==> src/rtl/seq_event_display_pkg.sv <==
// Shared definitions for the event counter / 7-segment display slice:
// hex segment encodings, flash FSM state type and default parameters.
package seq_event_display_pkg;

  localparam int MODULUS_DEFAULT = 10;
  localparam int DP_HOLD_DEFAULT = 8;

  typedef enum logic [0:0] {
    IDLE  = 1'b0,
    FLASH = 1'b1
  } dp_state_e;

  // Active-high segments, bit order {g,f,e,d,c,b,a}.
  localparam logic [6:0] SEG7_HEX [16] = '{
    7'b0111111,  // 0
    7'b0000110,  // 1
    7'b1011011,  // 2
    7'b1001111,  // 3
    7'b1100110,  // 4
    7'b1101101,  // 5
    7'b1111101,  // 6
    7'b0000111,  // 7
    7'b1111111,  // 8
    7'b1101111,  // 9
    7'b1110111,  // A
    7'b1111100,  // b
    7'b0111001,  // C
    7'b1011110,  // d
    7'b1111001,  // E
    7'b1110001   // F
  };

endpackage

==> src/rtl/seq_event_display_seg7_hex_decode.sv <==
// Purely combinational hex-to-7-segment decoder, shared with the
// upstream sequence-detector stage.
module seg7_hex_decode
  import seq_event_display_pkg::*;
(
  input  logic [3:0] value,
  output logic [6:0] seg
);

  assign seg = SEG7_HEX[value];

endmodule

==> src/rtl/seq_event_display.sv <==
// Counts rising edges of det_in modulo MODULUS, shows the count on a
// 7-segment digit and stretches each event into a DP_HOLD-cycle dp flash.
module seq_event_display
  import seq_event_display_pkg::*;
#(
  parameter int MODULUS = MODULUS_DEFAULT,
  parameter int DP_HOLD = DP_HOLD_DEFAULT
) (
  input  logic       clk,
  input  logic       reset,
  input  logic       det_in,
  input  logic       clr_in,
  input  logic       hold_in,
  output logic [7:0] seg_out,
  output logic [3:0] count_out,
  output logic       ovf_out
);

  localparam logic [3:0] COUNT_MAX = 4'(MODULUS - 1);
  localparam logic [7:0] HOLD_LOAD = 8'(DP_HOLD);

  logic       det_q;
  logic       det_event;
  logic [3:0] count_q;
  logic       ovf_q;
  dp_state_e  state_q, state_d;
  logic [7:0] timer_q, timer_d;
  logic [6:0] digit_q, digit_d;
  logic       dp;

  assign det_event = det_in & ~det_q;

  // det_q resets high so a level already asserted at reset release is not an event.
  // NOTE: sequential state uses non-blocking (<=) so every flop samples pre-edge values.
  always_ff @(posedge clk or posedge reset) begin
    if (reset) begin
      det_q   <= 1'b1;
      count_q <= '0;
      ovf_q   <= 1'b0;
    end else begin
      det_q <= det_in;
      if (clr_in) begin
        count_q <= '0;
        ovf_q   <= 1'b0;
      end else begin
        ovf_q <= det_event && (count_q == COUNT_MAX);
        if (det_event) count_q <= (count_q == COUNT_MAX) ? 4'd0 : count_q + 4'd1;
      end
    end
  end

  always_ff @(posedge clk or posedge reset) begin
    if (reset) begin
      state_q <= IDLE;
      timer_q <= '0;
    end else begin
      state_q <= state_d;
      timer_q <= timer_d;
    end
  end

  // NOTE: defaults first so every path assigns state_d/timer_d and no latch is inferred.
  always_comb begin
    state_d = state_q;
    timer_d = timer_q;
    if (clr_in) begin
      state_d = IDLE;
      timer_d = '0;
    end else begin
      case (state_q)
        IDLE: begin
          if (det_event) begin
            state_d = FLASH;
            timer_d = HOLD_LOAD;
          end
        end
        FLASH: begin
          if (det_event) begin
            timer_d = HOLD_LOAD;
          end else if (timer_q == 8'd1) begin
            state_d = IDLE;
            timer_d = '0;
          end else begin
            timer_d = timer_q - 8'd1;
          end
        end
        default: begin
          state_d = IDLE;
          timer_d = '0;
        end
      endcase
    end
  end

  always_comb begin
    dp = (state_q == FLASH);
  end

  seg7_hex_decode u_decode (
    .value (count_q),
    .seg   (digit_d)
  );

  // The digit register gives the one-cycle lag behind count_out and the hold freeze.
  always_ff @(posedge clk or posedge reset) begin
    if (reset) begin
      digit_q <= SEG7_HEX[0];
    end else if (!hold_in) begin
      digit_q <= digit_d;
    end
  end

  assign seg_out   = {dp, digit_q};
  assign count_out = count_q;
  assign ovf_out   = ovf_q;

endmodule

==> config.mk <==
export PLATFORM = asap7
export DESIGN_NAME = seq_event_display
export DESIGN_NICKNAME = d
export VERILOG_FILES = /design/src/rtl/seq_event_display_pkg.sv /design/src/rtl/seq_event_display_seg7_hex_decode.sv /design/src/rtl/seq_event_display.sv
export SDC_FILE = /design/constraint.sdc
export NUM_CORES = 1
export LEC_CHECK = 0
export BUFFER_PORTS_ARGS = -buffer_cell BUFx2_ASAP7_75t_R
export CAP_MARGIN = 40
export CELL_PAD_IN_SITES_DETAIL_PLACEMENT = 1
export CELL_PAD_IN_SITES_GLOBAL_PLACEMENT = 2
export CORE_ASPECT_RATIO = 0.5
export CORE_UTILIZATION = 42
export CORNER = BC
export CTS_CLUSTER_DIAMETER = 25
export DETAILED_ROUTE_END_ITERATION = 6
export GPL_TIMING_DRIVEN = 0
export PLACE_DENSITY = 0.95
export SYNTH_ARGS = -nofsm -noshare
export SYNTH_HDL_FRONTEND = slang
export SYNTH_HIERARCHICAL = 1
export SYNTH_MINIMUM_KEEP_SIZE = 0
export SYNTH_SLANG_ARGS = --single-unit
==> constraint.sdc <==
# times in ps, capacitances in fF
create_clock -name clk -period 489 [get_ports clk]
set_clock_uncertainty 15 [all_clocks]
set_input_delay 97.8 -clock clk [delete_from_list [all_inputs] [get_ports clk]]
set_output_delay 97.8 -clock clk [all_outputs]
set_load 2 [all_outputs]
# After elaboration in Yosys (flattened, before gate mapping)

Memories as Yosys holds them, arrays and structs flattened. A register that Yosys moved wholly into a read port is not among the register bits.
Index checks and enable logic that the tools add are counted.

$add $sub $neg: 2
Equal/unequal tests: 3
Multiplexer cells: 14
Bitwise operators: 4
Reduce and logical (&&, ||, !) cells: 3

Operator list:

| kind                                                                  | number |
|---|---|
| 8-bit two-way mux                                                     | 4 |
| 8-bit one-hot mux with 2 select lines                                 | 1 |
| 4-bit two-way mux                                                     | 3 |
| 8-bit by 1-bit equality test with 1-bit output, second input constant | 1 |
| 8-bit by 1-bit subtractor with 8-bit output, second input constant    | 1 |
| 1-bit two-way mux                                                     | 5 |
| 4-bit inverter with 5-bit output                                      | 1 |
| 4-bit by 1-bit adder with 4-bit output, second input constant         | 1 |
| 4-bit equality test, second input constant                            | 1 |
| 3-bit != test, second input constant                                  | 1 |
| 1-bit inverter                                                        | 2 |
| 1-bit one-hot mux with 2 select lines                                 | 1 |
| 2-bit nonzero test                                                    | 1 |
| 1-bit bitwise AND                                                     | 1 |
| 1-bit logical AND                                                     | 1 |
| 1-bit logical NOT                                                     | 1 |

Register bits: 15
ROM bits: 112
Input port bits: 5
Output and inout bits: 13
Logic and storage cells: 32
Memories kept: 1

Memories:

| name            | depth | bits a word | read ports | clocked after memory_dff | write ports | RTL line                                | text |
|---|---|---|---|---|---|---|---|
| (no name shown) | 16    | 7           | 1          | 1                        | 0           | seq_event_display_seg7_hex_decode.sv:10 | `assign seg = SEG7_HEX[value];` |

# Depth between registers and ports, before layout

Depth in word-level cells: 5
Gate-level depth with buffers: 6
Depth with buffers taken out: 5

# Cells and area by module

The synthesis kept the hierarchy.

By module, submodules not included:

| module            | instances | cells an instance | area each (um^2) | sequential area each (um^2) |
|---|---|---|---|---|
| seq_event_display | 1         | 107               | 16.184           | 8.340 |
| seg7_hex_decode   | 1         | 36                | 3.645            | 0.000 |

# Worst setup path after synthesis

OpenSTA, ideal clock, no wires.

Kind: input to register
From: input clr_in
To: register timer_q[5]
Library setup time: 14.5 ps
Data arrival time: 185.0 ps
Required time: 459.5 ps
Path slack: 274.5 ps
Cell stages on the path: 5
Buffers on the path: 1
Cell sequence: BUFx6f -> AO21x2 -> OA211x2 -> XNOR2x1 -> AND2x4

Word-level cells in the longest chain between the ends: 1
Elaborated cells between the ends (all ways): 2
Classes of those cells: eq/ne (1); mux (1)

Ends and longest elaborated chain:

| what                                                                       | RTL line                | text |
|---|---|---|
| start, declared                                                            | seq_event_display.sv:12 | `input logic clr_in,` |
| 3-bit != test (no source line) / 8-bit two-way mux (equally long branches) | --                      |  |
| end signal, assigned                                                       | seq_event_display.sv:58 | `timer_q <= timer_d;` |
| end, declared                                                              | seq_event_display.sv:27 | `logic [7:0] timer_q, timer_d;` |

Several ways; a longest one is shown, not always the timed one.
A chain may end at the register's enable or synchronous reset.

# Worst setup path in the final report

From: register count_q[1], in the netlist count_out[1]
To: output count_out[1]

RTL lines:

| what                   | RTL line                | text |
|---|---|---|
| start, declared        | seq_event_display.sv:24 | `logic [3:0] count_q;` |
| start signal, assigned | seq_event_display.sv:47 | `if (det_event) count_q <= (count_q == COUNT_MAX) ? 4'd0 : count_q + 4'd1;` |
| end, declared          | seq_event_display.sv:15 | `output logic [3:0] count_out,` |

No word-level cell between the ends.

==> metrics.txt <==
Core Box Area=44.4 um^2; max-cap viol count=0; htree depth=1; Slew Viols, Final=0; starting density of the core=44.7%; RSZ-0062 raised after global routing=false; final setup fails=0; Avg Cell Area, Syn=0.139 um^2; Max clock buf depth=2; die height=6.86 um; Initial DRT Pass Iterations=3; number of CTS-inserted buffers=3; ys async rst share=100%; total global-route track usage=5.36%; CTS tree=done; Final Hold Fails=0; Core Util, Final=52.5%; die width=11.7 um; I/O Buffers=16; Synth top cells by count=DFFASRHQNx1, INVx1, OA21x2, NAND2x1, OA211x2; routability cong.=0.478; Reg clk slew, reported paths=27 ps; Setup CP Type=reg -> out; crit path launch type=flip-flop; worst-margin pin slew=148 ps; HP Class=reg -> reg; # IOs=18; biggest area consumer among synthesized cells=DFFASRHQNx1; Worst setup endpoint=count_out[1]; # rows=17; final WL=324 um; vias in the first global route=1297; vias per cell=6.06; share of layout cells above drive strength 1=39.1%; final-stage net count=190; source of the critical timing path=count_out[1]; latest clock arrival within the worst-skew pair=35 ps; min cycle time layout=259 ps; HPWL after DPL=254 um; Critical Path RT=376 ps; via count=1321; slowest CP cell=DFFASRHQNx1; Cells after Synth=143; CP Capture Type=primary output; critical path's largest stage delay=60 ps; fill count=313; Root Buffer=BUFx2; Die ar.=80.4 um^2; Synth Flop Type=DFFASRHQNx1; Area Overhead vs Synth=17.5%; Reg2Reg Setup Slack=279 ps; global-route wire length before repair=581 um; Period Utilization, post-route=53.0%; slew margin rel.=53.6%; CP arrival=147 ps; worst r2r src=count_out[1]; ant diodes=0; largest net degree at the start of global routing=23; total global routing overflow=0; Clock Sink Count=22; Hold Path Origin=digit_q[3]; pwr/cell area=6150 nW/um^2; Synth top area share=42.1%; register area share after synthesis=42.1%; Area contributors post-synth=DFFASRHQNx1, OA21x2, NAND2x1; FMAX=3860 MHz; 1st-iter DRT viols=38; Worst R2R End=digit_q[3]; Pleak=13.3 nW; synth unique cells=29; count leader, synth=DFFASRHQNx1; post-CTS resize count=0; VDD IR max=2280 uV; # hold bufs at CTS=0; cell chain of the critical path=INVx1, BUFx2; r2r worst-path depth=6; Antenna Violating Nets Remaining=0; Ys Warns=33; setup TNS=0 ps; synthesized area=19.8 um^2; post-synthesis register bit count=22; outcome=completed; Routed WL per cell=1.49 um; Post-CTS Setup Bufs=0; crit-path max FO=6; # DRC=0
where the power goes:
part / leakage [nW] / internal (mW) / total (mW) / switching (mW)
registers: 2.45 / 0.0551 / 0.0606 / 0.00556
clock network: 0.283 / 0.0176 / 0.0385 / 0.0209
logic: 10.5 / 0.0234 / 0.0442 / 0.0208
kinds of logic (layout without fill, tap and decap cells):
group | Yosys count | count (layout) | share of synthesized area, %
flip-flops | 22 | 22 | 42.1
other | 1 | 22 | 0.221
AND/OR/NAND/NOR | 48 | 48 | 22.8
XOR/XNOR | 5 | 5 | 4.19
adder cells (fa/ha/maj) | 1 | 1 | 0.662
AO/OA/AOI/OAI | 37 | 37 | 20.1
buffers and inverters | 29 | 49 | 10.0
metrics by stage:
| stage | hold WS (ps) | setup slack, ps | power, mW | cells | cell area (um^2) |
|---|---|---|---|---|---|
| after floorplan | 29.6 | 274 | 0.0998 | 164 | 20.7 |
| after global placement | 31.7 | 264 | 0.106 | 214 | 22.9 |
| after detailed placement | 32.0 | 263 | 0.107 | 214 | 22.9 |
| after CTS | 32.8 | 229 | 0.144 | 218 | 23.3 |
| after global routing | 35.1 | 224 | 0.149 | 218 | 23.3 |
| final | 32.5 | 230 | 0.143 | 218 | 23.3 |
worst min-delay path by stage:
stage	to	slack (ps)	depth (start not counted)
after floorplan	digit_q[3]	30	2
after global placement	digit_q[3]	32	2
after detailed placement	digit_q[2]	32	2
after CTS	digit_q[2]	33	2
after global routing	digit_q[4]	35	2
final	digit_q[3]	33	2
worst max-delay path, delay by kind of cell (launching register included):
| family | cells | cell delay (ps) |
|---|---|---|
| buffers and inverters | 2 | 51 |
| flip-flops | 1 | 60 |
cells in the final DEF, fill, tap and decap left out, drive strengths merged:
cell type / synthesis / layout
BUF: 8 / 28
DFFASRHQN: 22 / 22
TIEHI: 1 / 22
INV: 21 / 21
OA21: 16 / 16
NAND2: 12 / 12
OA211: 9 / 9
AOI21: 8 / 8
OR3: 8 / 8
AND3: 6 / 6
OR4: 6 / 6
AND2: 6 / 6
NOR2: 5 / 5
AND4: 4 / 4
AO21: 4 / 4
XNOR2: 3 / 3
XOR2: 2 / 2
AND5: 1 / 1
MAJ: 1 / 1
area by class of cell:
| class | instances | area [um^2] | share of cell area (%) |
|---|---|---|---|
| plain buffers | 8 | 0.962 | 4.13 |
| clock buffers | 4 | 0.394 | 1.69 |
| inverters | 21 | 1.02 | 4.38 |
| multi-input cells | 91 | 9.46 | 40.6 |
| flip-flops and latches | 22 | 8.34 | 35.8 |
| well taps | 34 | 0.991 | 4.26 |
| tie cells | 22 | 0.962 | 4.13 |
| repair buffers | 16 | 1.17 | 5.01 |
routing by layer:
layer  routed length (um)  global-route usage [%]  up-vias
M1                      -                       -      539
M2                    138                    13.0      733
M3                    155                    9.90       35
M4                     15                    1.60       14
M5                     14                    1.83        0
M6                      0                       0        0
M7                      0                       0        -
flip-flops by register name, summed over array words and instances (netlist names):
| register | count |
|---|---|
| digit_q | 7 |
| timer_q | 8 |
| det_q | 1 |
| count_out | 4 |
| ovf_out | 1 |
| dp | 1 |
(Power assumes the default switching activity.)
